[config.mk]
export PLATFORM = ihp-sg13g2
export DESIGN_NAME = mat_unit_db
export DESIGN_NICKNAME = d
export VERILOG_FILES = /design/src/rtl/mat_pkg.sv /design/src/rtl/mat_pe_db.sv /design/src/rtl/mat_unit_db.sv
export SDC_FILE = /design/constraint.sdc
export NUM_CORES = 2
export LEC_CHECK = 0
export BUFFER_PORTS_ARGS = -buffer_cell sg13g2_buf_2
export CORE_ASPECT_RATIO = 0.7
export CORE_MARGIN = 22
export CORE_UTILIZATION = 35
export DETAILED_ROUTE_END_ITERATION = 12
export PLACE_DENSITY = 0.6
export SKIP_LAST_GASP = 1
export SLEW_MARGIN = 20
export SYNTH_ARGS = -nofsm -noshare
export SYNTH_HDL_FRONTEND = slang
export SYNTH_SLANG_ARGS = --single-unit
[constraint.sdc]
create_clock -name clock -period 7.1 [get_ports clock]
set_input_delay 0.71 -clock clock [delete_from_list [all_inputs] [get_ports clock]]
set_output_delay 0.71 -clock clock [all_outputs]
set_load 0.005 [all_outputs]
[src/rtl/mat_pkg.sv]
// Shared types, latency helper and FSM/error encodings for the double-buffered matrix unit.
package mat_pkg;

  localparam int MAT_DATA_W = 8;
  localparam int MAT_N      = 4;
  localparam int MAT_ACC_W  = 2*MAT_DATA_W + $clog2(MAT_N);

  typedef logic signed [MAT_DATA_W-1:0] data_t;
  typedef logic signed [MAT_ACC_W-1:0]  acc_t;

  typedef enum logic {SH_FREE, SH_LOCKED} sh_state_e;

  localparam int ERR_BAD_IDX = 0;
  localparam int ERR_COMMIT  = 1;

  function automatic int lat(input int n);
    return 2*n;
  endfunction

endpackage

[src/rtl/mat_pe_db.sv]
// Weight-stationary PE with two weight banks; the bank is chosen per vector by the travelling tag.
module mat_pe_db
  import mat_pkg::*;
#(
  parameter int DATA_W = 8,
  parameter int ACC_W  = 18
) (
  input  logic                     clock,
  input  logic                     reset_n,
  input  logic signed [DATA_W-1:0] w_data,
  input  logic [1:0]               w_we,
  input  logic signed [DATA_W-1:0] data_in,
  input  logic                     vld_in,
  input  logic                     tag_in,
  input  logic signed [ACC_W-1:0]  psum_in,
  output logic signed [DATA_W-1:0] data_out,
  output logic                     vld_out,
  output logic                     tag_out,
  output logic signed [ACC_W-1:0]  psum_out
);

  logic signed [DATA_W-1:0] w_bank [2];

  function automatic logic signed [ACC_W-1:0] mac(input logic signed [ACC_W-1:0]  acc,
                                                  input logic signed [DATA_W-1:0] a,
                                                  input logic signed [DATA_W-1:0] b);
    logic signed [2*DATA_W-1:0] prod;
    prod = (2*DATA_W)'(a) * (2*DATA_W)'(b);
    return acc + ACC_W'(prod);
  endfunction

  always_ff @(posedge clock or negedge reset_n) begin
    if (!reset_n) begin
      w_bank[0] <= '0;
      w_bank[1] <= '0;
      vld_out   <= 1'b0;
    end else begin
      if (w_we[0]) w_bank[0] <= w_data;
      if (w_we[1]) w_bank[1] <= w_data;
      vld_out <= vld_in;
    end
  end

  // Stage boundary: data/tag east, partial sum south
  always_ff @(posedge clock) begin
    data_out <= data_in;
    tag_out  <= tag_in;
    psum_out <= mac(psum_in, data_in, w_bank[tag_in]);
  end

endmodule

[src/rtl/mat_unit_db.sv]
// Double-buffered weight-stationary systolic unit: y = x*W at one vector per cycle, latency 2*N.
module mat_unit_db
  import mat_pkg::*;
#(
  parameter int N      = 4,
  parameter int DATA_W = 8,
  parameter int ACC_W  = 2*DATA_W + $clog2(N),
  parameter int IDX_W  = $clog2(N)
) (
  input  logic                     clock,
  input  logic                     reset_n,
  input  logic                     in_valid,
  input  logic [N-1:0][DATA_W-1:0] in_data,
  output logic                     out_valid,
  output logic [N-1:0][ACC_W-1:0]  out_data,
  input  logic                     w_valid,
  output logic                     w_ready,
  input  logic [IDX_W-1:0]         w_row_idx,
  input  logic [N-1:0][DATA_W-1:0] w_row_data,
  input  logic                     w_commit,
  output logic                     bank_active,
  output logic                     busy,
  output logic [1:0]               err
);

  localparam int LAT   = lat(N);
  localparam int CNT_W = $clog2(LAT+1);

  sh_state_e        state;
  logic [CNT_W-1:0] drain_cnt;
  logic [N-1:0]     mask, mask_nxt, row_sel;
  logic             wr_fire, idx_ok;
  logic [1:0]       row_we [N];

  always_comb begin
    idx_ok   = 32'(w_row_idx) < N;
    wr_fire  = w_valid && w_ready;
    mask_nxt = mask;
    for (int i = 0; i < N; i++) begin
      row_sel[i] = wr_fire && idx_ok && (w_row_idx == IDX_W'(i));
      row_we[i]  = row_sel[i] ? (bank_active ? 2'b01 : 2'b10) : 2'b00;
    end
    mask_nxt = mask | row_sel;
  end

  // A same-cycle write is folded into mask_nxt before the commit check
  always_ff @(posedge clock or negedge reset_n) begin
    if (!reset_n) begin
      state       <= SH_FREE;
      drain_cnt   <= '0;
      bank_active <= 1'b0;
      w_ready     <= 1'b1;
      mask        <= '0;
      err         <= '0;
    end else begin
      mask <= mask_nxt;
      if (wr_fire && !idx_ok) err[ERR_BAD_IDX] <= 1'b1;
      case (state)
        SH_FREE: begin
          if (w_commit) begin
            if (&mask_nxt) begin
              bank_active <= ~bank_active;
              mask        <= '0;
              drain_cnt   <= CNT_W'(LAT);
              w_ready     <= 1'b0;
              state       <= SH_LOCKED;
            end else begin
              err[ERR_COMMIT] <= 1'b1;
            end
          end
        end
        SH_LOCKED: begin
          if (w_commit) err[ERR_COMMIT] <= 1'b1;
          drain_cnt <= drain_cnt - CNT_W'(1);
          if (drain_cnt == CNT_W'(1)) begin
            state   <= SH_FREE;
            w_ready <= 1'b1;
          end
        end
        default: state <= SH_FREE;
      endcase
    end
  end

  // Stage p0: input capture with bank tag
  logic                     vld_p0, tag_p0;
  logic signed [DATA_W-1:0] x_p0 [N];

  always_ff @(posedge clock or negedge reset_n) begin
    if (!reset_n) vld_p0 <= 1'b0;
    else          vld_p0 <= in_valid;
  end

  always_ff @(posedge clock) begin
    tag_p0 <= bank_active;
    for (int i = 0; i < N; i++) x_p0[i] <= in_data[i];
  end

  logic signed [DATA_W-1:0] h_data [N][N+1];
  logic                     h_vld  [N][N+1];
  logic                     h_tag  [N][N+1];
  logic signed [ACC_W-1:0]  v_sum  [N+1][N];

  // Stage p1: input skew, row i delayed i cycles
  for (genvar i = 0; i < N; i++) begin : g_skew
    if (i == 0) begin : g_direct
      assign h_data[0][0] = x_p0[0];
      assign h_vld[0][0]  = vld_p0;
      assign h_tag[0][0]  = tag_p0;
    end else begin : g_chain
      logic signed [DATA_W-1:0] sk_data_p1 [i];
      logic                     sk_tag_p1  [i];
      logic                     sk_vld_p1  [i];

      always_ff @(posedge clock) begin
        sk_data_p1[0] <= x_p0[i];
        sk_tag_p1[0]  <= tag_p0;
        for (int k = 1; k < i; k++) begin
          sk_data_p1[k] <= sk_data_p1[k-1];
          sk_tag_p1[k]  <= sk_tag_p1[k-1];
        end
      end

      always_ff @(posedge clock or negedge reset_n) begin
        if (!reset_n) begin
          for (int k = 0; k < i; k++) sk_vld_p1[k] <= 1'b0;
        end else begin
          sk_vld_p1[0] <= vld_p0;
          for (int k = 1; k < i; k++) sk_vld_p1[k] <= sk_vld_p1[k-1];
        end
      end

      assign h_data[i][0] = sk_data_p1[i-1];
      assign h_vld[i][0]  = sk_vld_p1[i-1];
      assign h_tag[i][0]  = sk_tag_p1[i-1];
    end
  end

  for (genvar j = 0; j < N; j++) begin : g_top
    assign v_sum[0][j] = '0;
  end

  for (genvar i = 0; i < N; i++) begin : g_row
    for (genvar j = 0; j < N; j++) begin : g_col
      mat_pe_db #(.DATA_W(DATA_W), .ACC_W(ACC_W)) u_pe (
        .clock    (clock),
        .reset_n  (reset_n),
        .w_data   (w_row_data[j]),
        .w_we     (row_we[i]),
        .data_in  (h_data[i][j]),
        .vld_in   (h_vld[i][j]),
        .tag_in   (h_tag[i][j]),
        .psum_in  (v_sum[i][j]),
        .data_out (h_data[i][j+1]),
        .vld_out  (h_vld[i][j+1]),
        .tag_out  (h_tag[i][j+1]),
        .psum_out (v_sum[i+1][j])
      );
    end
  end

  // Stage p2: output deskew, column j delayed N-1-j cycles
  logic signed [ACC_W-1:0] y_p2 [N];
  logic                    dsk_vld_p2 [N-1];

  for (genvar j = 0; j < N; j++) begin : g_dsk
    if (j == N-1) begin : g_direct
      assign y_p2[j] = v_sum[N][j];
    end else begin : g_chain
      logic signed [ACC_W-1:0] dsk_p2 [N-1-j];
      always_ff @(posedge clock) begin
        dsk_p2[0] <= v_sum[N][j];
        for (int k = 1; k < N-1-j; k++) dsk_p2[k] <= dsk_p2[k-1];
      end
      assign y_p2[j] = dsk_p2[N-2-j];
    end
  end

  always_ff @(posedge clock or negedge reset_n) begin
    if (!reset_n) begin
      for (int k = 0; k < N-1; k++) dsk_vld_p2[k] <= 1'b0;
    end else begin
      dsk_vld_p2[0] <= h_vld[N-1][1];
      for (int k = 1; k < N-1; k++) dsk_vld_p2[k] <= dsk_vld_p2[k-1];
    end
  end

  // Stage p3: output register, data held between valid results
  always_ff @(posedge clock or negedge reset_n) begin
    if (!reset_n) begin
      out_valid <= 1'b0;
      out_data  <= '0;
    end else begin
      out_valid <= dsk_vld_p2[N-2];
      if (dsk_vld_p2[N-2]) begin
        for (int j = 0; j < N; j++) out_data[j] <= y_p2[j];
      end
    end
  end

  logic [LAT-1:0] vld_hist;

  always_ff @(posedge clock or negedge reset_n) begin
    if (!reset_n) vld_hist <= '0;
    else          vld_hist <= {vld_hist[LAT-2:0], in_valid};
  end

  assign busy = |vld_hist;

endmodule

### Word level (Yosys, flattened, before mapping)

Memory sizes are Yosys's and may differ from the RTL's. A register that Yosys moved wholly into a read port is not among the register bits.
Index checks and enable logic that the tools add are counted.

* register bits: 692
* bits in latches: 0
* bits in writable memories: 194
* memory bits (read-only): 0
* input bits: 71
* output and inout port bits: 78
* word-level logic and storage cells: 259
* memories: 10

* $add $sub $neg: 13
* multiply operators: 16
* div/mod/pow operators: 0
* magnitude comparators: 16
* equality and inequality tests: 9
* shift operators: 0
* multiplexer cells: 71
* bitwise gates (word level): 19
* reduce and logical (&&, ||, !) cells: 15

Memories
* g_dsk[0].g_chain.dsk_p2: words 3, width 18, rd ports 3, clocked after memory_dff 1, wr ports 3, RTL line mat_unit_db.sv:170 `logic signed [ACC_W-1:0] dsk_p2 [N-1-j];`
* g_dsk[1].g_chain.dsk_p2: words 2, width 18, rd ports 2, clocked after memory_dff 1, wr ports 2, RTL line mat_unit_db.sv:170
* x_p0: words 4, width 8, rd ports 4, clocked after memory_dff 0, wr ports 4, RTL line mat_unit_db.sv:87 `logic signed [DATA_W-1:0] x_p0 [N];`
* g_skew[3].g_chain.sk_data_p1: words 3, width 8, rd ports 3, clocked after memory_dff 0, wr ports 3, RTL line mat_unit_db.sv:111 `logic signed [DATA_W-1:0] sk_data_p1 [i];`
* g_dsk[2].g_chain.dsk_p2: words 1, width 18, rd ports 1, clocked after memory_dff 1, wr ports 1, RTL line mat_unit_db.sv:170
* g_skew[2].g_chain.sk_data_p1: words 2, width 8, rd ports 2, clocked after memory_dff 0, wr ports 2, RTL line mat_unit_db.sv:111
* +4 memories

Operators with widths (number)
* 8-bit two-way mux: 48
* 8-bit by 8-bit multiplier with 16-bit output: 16
* 18-bit by 16-bit adder with 18-bit output: 8
* 16-bit by 16-bit adder with 17-bit output: 4
* 2-bit greater-or-equal comparator, second input constant: 16
* 1-bit inverter with 2-bit output: 16
* 4-bit two-way mux: 5
* 2-bit two-way mux: 5
* 1-bit two-way mux: 9
* 2-bit inequality test, second input constant: 4
* 4-bit one-hot mux with 2 select lines: 1
* 8-bit OR reduction: 1
* 1-bit one-hot mux with 2 select lines: 3
* 3-bit AND reduction: 2
* 6-bit AND reduction: 1
* 1-bit logical AND: 5
* 2-bit == test, second input constant: 2
* 4-bit by 1-bit == test with 1-bit output, second input constant: 1
* 4-bit OR: 1
* 4-bit AND reduction: 1
* 4-bit by 1-bit subtractor with 4-bit output, second input constant: 1
* 1-bit logical NOT: 3
* 2-bit by 1-bit == test with 1-bit output, second input constant: 1
* 2-bit logical NOT: 1
* 3 further kinds: 4

### Longest topological paths before layout

* depth in word-level cells: 7
* mapped depth: 33
* gate-level depth less buffers: 22

### By module

From an unflattened synthesis, not the netlist that was laid out.

* cell total of the unflattened synthesis: 15377
* area, all modules: 198614.5 µm²

By module, submodules not included
* mat_pe_db: times used 16, cells each 934, area each 11406.2 µm², seq. area each 2155.5 µm²
* mat_unit_db: times used 1, cells each 433, area each 16115.5 µm², seq. area each 14108.8 µm²

### Least setup slack after synthesis

OpenSTA, ideal clock, no wires.

* path kind: register to register
* start point: reg g_row[3].g_col[2].u_pe.tag_out
* end point: reg g_row[3].g_col[3].u_pe.psum_out[17]
* data arrival time: 3.514 ns
* path slack: 3.462 ns
* stages on the path, launching flop included: 31
* path buffers: 8
* cells stage by stage: dfrbpq_1 > buf_16 > mux2_2 > buf_8 > a221oi_1 > buf_2 > or3_1 > buf_2 > and2_1 > buf_4 > nand3_1 > buf_2 > and4_1 > nor4_2 > mux2_1 > a21o_1 > buf_2 > or2_1 > a21oi_2 > o21ai_1 > a221oi_1 > o21ai_1 > o21ai_1 > a21oi_2 > a21oi_2 > o21ai_1 > buf_4 > o21ai_1 > nand2b_2 > nand4_1 > xnor2_1

* cells in the longest elaborated chain, start to end: 6

Ends and longest elaborated chain
* from (decl): RTL line mat_pe_db.sv:18 `output logic tag_out,`
* from (signal assigned): RTL line mat_pe_db.sv:47 `tag_out <= tag_in;`
* 1-bit inverter with 2-bit output (implied by the code): RTL line mat_pe_db.sv:48 `psum_out <= mac(psum_in, data_in, w_bank[tag_in]);`
* 8-bit two-way mux (implied by the code) (3 in series): RTL line mat_pe_db.sv:48
* 8-bit by 8-bit multiplier with 16-bit output: RTL line mat_pe_db.sv:28 `prod = (2*DATA_W)'(a) * (2*DATA_W)'(b);`
* 18-bit by 16-bit adder with 18-bit output: RTL line mat_pe_db.sv:29 `return acc + ACC_W'(prod);`
* to (signal assigned): RTL line mat_pe_db.sv:48
* to (decl): RTL line mat_pe_db.sv:19 `output logic signed [ACC_W-1:0] psum_out`

Every way passes these cells. The select of a mux whose other input is x is not followed.
A chain may end at the register's enable or synchronous reset.

### Worst setup path in the final report

* start point: reg g_row[0].g_col[2].u_pe.tag_out
* end point: reg g_row[0].g_col[3].u_pe.psum_out[14]

* cells in the longest elaborated chain, start to end: 5

Ends and longest elaborated chain (RTL line)
* from (decl): mat_pe_db.sv:18
* from (signal assigned): mat_pe_db.sv:47
* 1-bit inverter with 2-bit output (implied by the code): mat_pe_db.sv:48
* 8-bit two-way mux (implied by the code) (3 in series): mat_pe_db.sv:48
* 8-bit by 8-bit multiplier with 16-bit output: mat_pe_db.sv:28
* to (signal assigned): mat_pe_db.sv:48
* to (decl): mat_pe_db.sv:19

Every way passes these cells. The select of a mux whose other input is x is not followed.

==> flow_metrics.env <==
export IMPL_status="finished, final reports clean"
export IMPL_synthFlopType="dfrbpq_1"
export IMPL_layout_common_cells="1658 x nand2_1, 1645 x xnor2_1, 1338 x o21ai_1, 916 x dfrbpq_1, 913 x nor2_1"
export IMPL_hold_violations=0
export IMPL_worstSetupPathType="reg -> reg"
export IMPL_cp_slowest_cell="dfrbpq_1"
export IMPL_dieArea_um2=554000
export IMPL_dr_total_vias=80200
export IMPL_dr_pass1_iters=5
export IMPL_die_x_um=880
export IMPL_ios=149
export IMPL_ys_seq_area_share_pct=26.2
export IMPL_synth_simple_area_share_pct=22.4
export IMPL_maxCapViolations=0
export IMPL_ant_nets=0
export IMPL_drt_initial_drc_count=3414
export IMPL_cp_end_kind="register"
export IMPL_dieHeight_um=629
export IMPL_path_common_cell="buf_1"
export IMPL_cts_buffers_inserted=157
export IMPL_cts_resized=0
export IMPL_grt_pass1_wl_um=500000
export IMPL_setup_tns_ps=0
export IMPL_clkLatencyLatePin_ps=400
export IMPL_grt_pass1_vias=81100
export IMPL_place_congestion=0.479
export IMPL_synthesis_area_um2=171000
export IMPL_grt_max_degree=9
export IMPL_clk_pin_slew_ps=30
export IMPL_synthCells=13300
export IMPL_rrSetupSlack_ps=2310
export IMPL_antenna_found_initial=16
export IMPL_cts_root_buf="buf_16"
export IMPL_tap_cells=0
export IMPL_synth_mux_area_share_pct=5.31
export IMPL_crit_start="g_row[0].g_col[2].u_pe.tag_out"
export IMPL_tightestPinTransition_ps=1060
export IMPL_route_detailed_drc=0
export IMPL_clk_path_buf_depth=4
export IMPL_cp_start_kind="register"
export IMPL_cp_max_fo=8
export IMPL_synth_comb_area_leader="simple AND/OR/NAND/NOR gates"
export IMPL_finalCritPeriodShare_pct=67.5
export IMPL_setup_violations=0
export IMPL_postCtsSetupRepairBufs=0
export IMPL_grt_use_total_pct=7.14
export IMPL_drv_fanout=0
export IMPL_port_buffers=147
export IMPL_start_util_pct=35.2
export IMPL_rows=154
export IMPL_cts_tree="done"
export IMPL_rsz0062_at_grt="no"
export IMPL_final_common_cell="nand2_1"
export IMPL_yosys_warnings=3
export IMPL_h_tree_depth=5
export IMPL_worst_ep_required_time_ps=7350
export IMPL_arrival_ps=5040
export IMPL_period_needed_ps=4790
export IMPL_layout_drive_gt1_share_pct=3.03
export IMPL_cts_sinks=916
export IMPL_wl_per_cell_um=24.3
export IMPL_dp_final_hpwl_um=260000
export IMPL_syn_mean_instance_area_um2=12.9
export IMPL_fin_util_pct=35.8
export IMPL_synth_compound_area_share_pct=17.0
export IMPL_worstReg2RegEnd="g_row[0].g_col[3].u_pe.psum_out[14]"
export IMPL_regToRegStartpoint="g_row[0].g_col[2].u_pe.tag_out"
export IMPL_gr_total_overflow=0
export IMPL_area_growth_pct=1.60
export IMPL_wl_um=319000
export IMPL_fp_coreArea_um2=486000
export IMPL_hp_class="reg -> reg"
export IMPL_rr_worst_depth=28
export IMPL_skew_ps=21.1
export IMPL_max_stage_delay_ps=320
export IMPL_nNetsFinal=13200
export IMPL_cts_hold_buf=0
export IMPL_ys_ff_latch=916
export IMPL_slew_violations=0
export IMPL_endpoint="g_row[0].g_col[3].u_pe.psum_out[14]"
export IMPL_fmax_mhz=209
export IMPL_vias_per_cell=6.11
export IMPL_ys_types=44
export IMPL_synth_xor_area_share_pct=18.5
export IMPL_slew_headroom_pct=57.7
==> synthesized netlist by cell type, drive strengths merged (7+ instances only) <==
master | count | area share, %
nand2b | 334 | 1.8
buf | 1747 | 9.2
nand4 | 122 | 0.78
nor2b | 198 | 1.1
nor4 | 52 | 0.37
a221oi | 221 | 1.9
inv | 392 | 1.2
nand3b | 41 | 0.30
nand2 | 1677 | 7.1
a21oi | 828 | 4.5
dfrbpq | 916 | 26
mux2 | 501 | 5.3
and3 | 70 | 0.52
a21o | 260 | 1.9
and2 | 358 | 1.9
nor2 | 925 | 3.9
a22oi | 267 | 1.7
nor3 | 174 | 0.94
xnor2 | 1645 | 14
xor2 | 541 | 4.6
and4 | 37 | 0.31
or4 | 7 | 0.059
nand3 | 327 | 1.7
o21ai | 1338 | 7.1
or2 | 197 | 1.0
or3 | 74 | 0.55
==> metal layers <==
| layer | vias up | routed length [um] | global-route usage (%) |
|---|---|---|---|
| Metal1 | 43200 | - | - |
| Metal2 | 36100 | 145000 | 14.3 |
| Metal3 | 956 | 168000 | 14.2 |
| Metal4 | 27 | 5390 | 0 |
| Metal5 | - | 200 | 0 |
==> sequential cells by signal (all words and copies together) (netlist names), 4 cells and up <==
| register | cells |
|---|---|
| g_row.g_col.u_pe.tag_out | 4 |
| mask | 4 |
| x_p0 | 32 |
| out_data | 72 |
| g_dsk.g_chain.dsk_p2 | 108 |
| drain_cnt | 4 |
| g_row.g_col.u_pe.psum_out | 276 |
| g_skew.g_chain.sk_data_p1 | 48 |
| g_row.g_col.u_pe.w_bank | 256 |
| vld_hist | 7 |
| g_row.g_col.u_pe.data_out | 96 |
==> area by class of cell <==
class	count	area [um2]
fillers	31600	313000
multi-input cells	10200	108000
flip-flops and latches	916	44900
clock buffers	171	7730
repair buffers	880	6650
tie cells	568	4120
inverters	392	2140
clock inverters	3	16.3
diodes	1	5.44
==> critical path, delay by kind of cell, from the launching register on <==
family                    cells  cell delay, ps
AOI/OAI and AO/OA            11            1490
xor gates and xnor gates      7             960
buffers and inverters         7            1490
DFF                           1             320
muxes                         1             220
and+or+nand+nor               2             150
==> logic make-up (layout without fill, tap and decap cells) <==
| family | Yosys count | in the layout |
|---|---|---|
| other cells | 2 | 569 |
| buf+inv | 2139 | 1446 |
| flops | 916 | 916 |
| mux | 501 | 501 |
| simple gates | 4593 | 4593 |
| compound gates | 2914 | 2914 |
| xor+xnor | 2186 | 2186 |
==> how the worst min path moves through the flow <==
stage / start / endpoint / slack, ps / cells after the start
3_5_place_dp: g_dsk[0].g_chain.dsk_p2[0][12] / g_dsk[0].g_chain.dsk_p2[1][12] / 180 / 0
6_report: g_skew[3].g_chain.sk_data_p1[0][3] / g_skew[3].g_chain.sk_data_p1[0][11] / 180 / 0
5_1_grt: g_row[3].g_col[0].u_pe.psum_out[9] / g_dsk[0].g_chain.dsk_p2[0][9] / 150 / 0
2_1_floorplan: g_row[3].g_col[0].u_pe.psum_out[0] / g_dsk[0].g_chain.dsk_p2[0][0] / 180 / 0
4_1_cts: g_skew[3].g_chain.sk_data_p1[0][3] / g_skew[3].g_chain.sk_data_p1[0][11] / 120 / 0
3_3_place_gp: g_skew[3].g_chain.sk_data_p1[0][2] / g_skew[3].g_chain.sk_data_p1[0][10] / 180 / 0
==> stage by stage <==
step                      area (um2)  setup slack, ps  cells  hold WS, ps
after CTS                     174000             2330  13100          122
final                         174000             2310  13100          182
after global placement        166000             2460  13000          184
after detailed placement      166000             2380  13000          184
after floorplan               175000             3460  13800          184
after global routing          174000             1870  13100          150
Power is left out: the tool's default activity adds up to more than one toggle a clock period on the data nets, which glitch-free logic cannot reach.
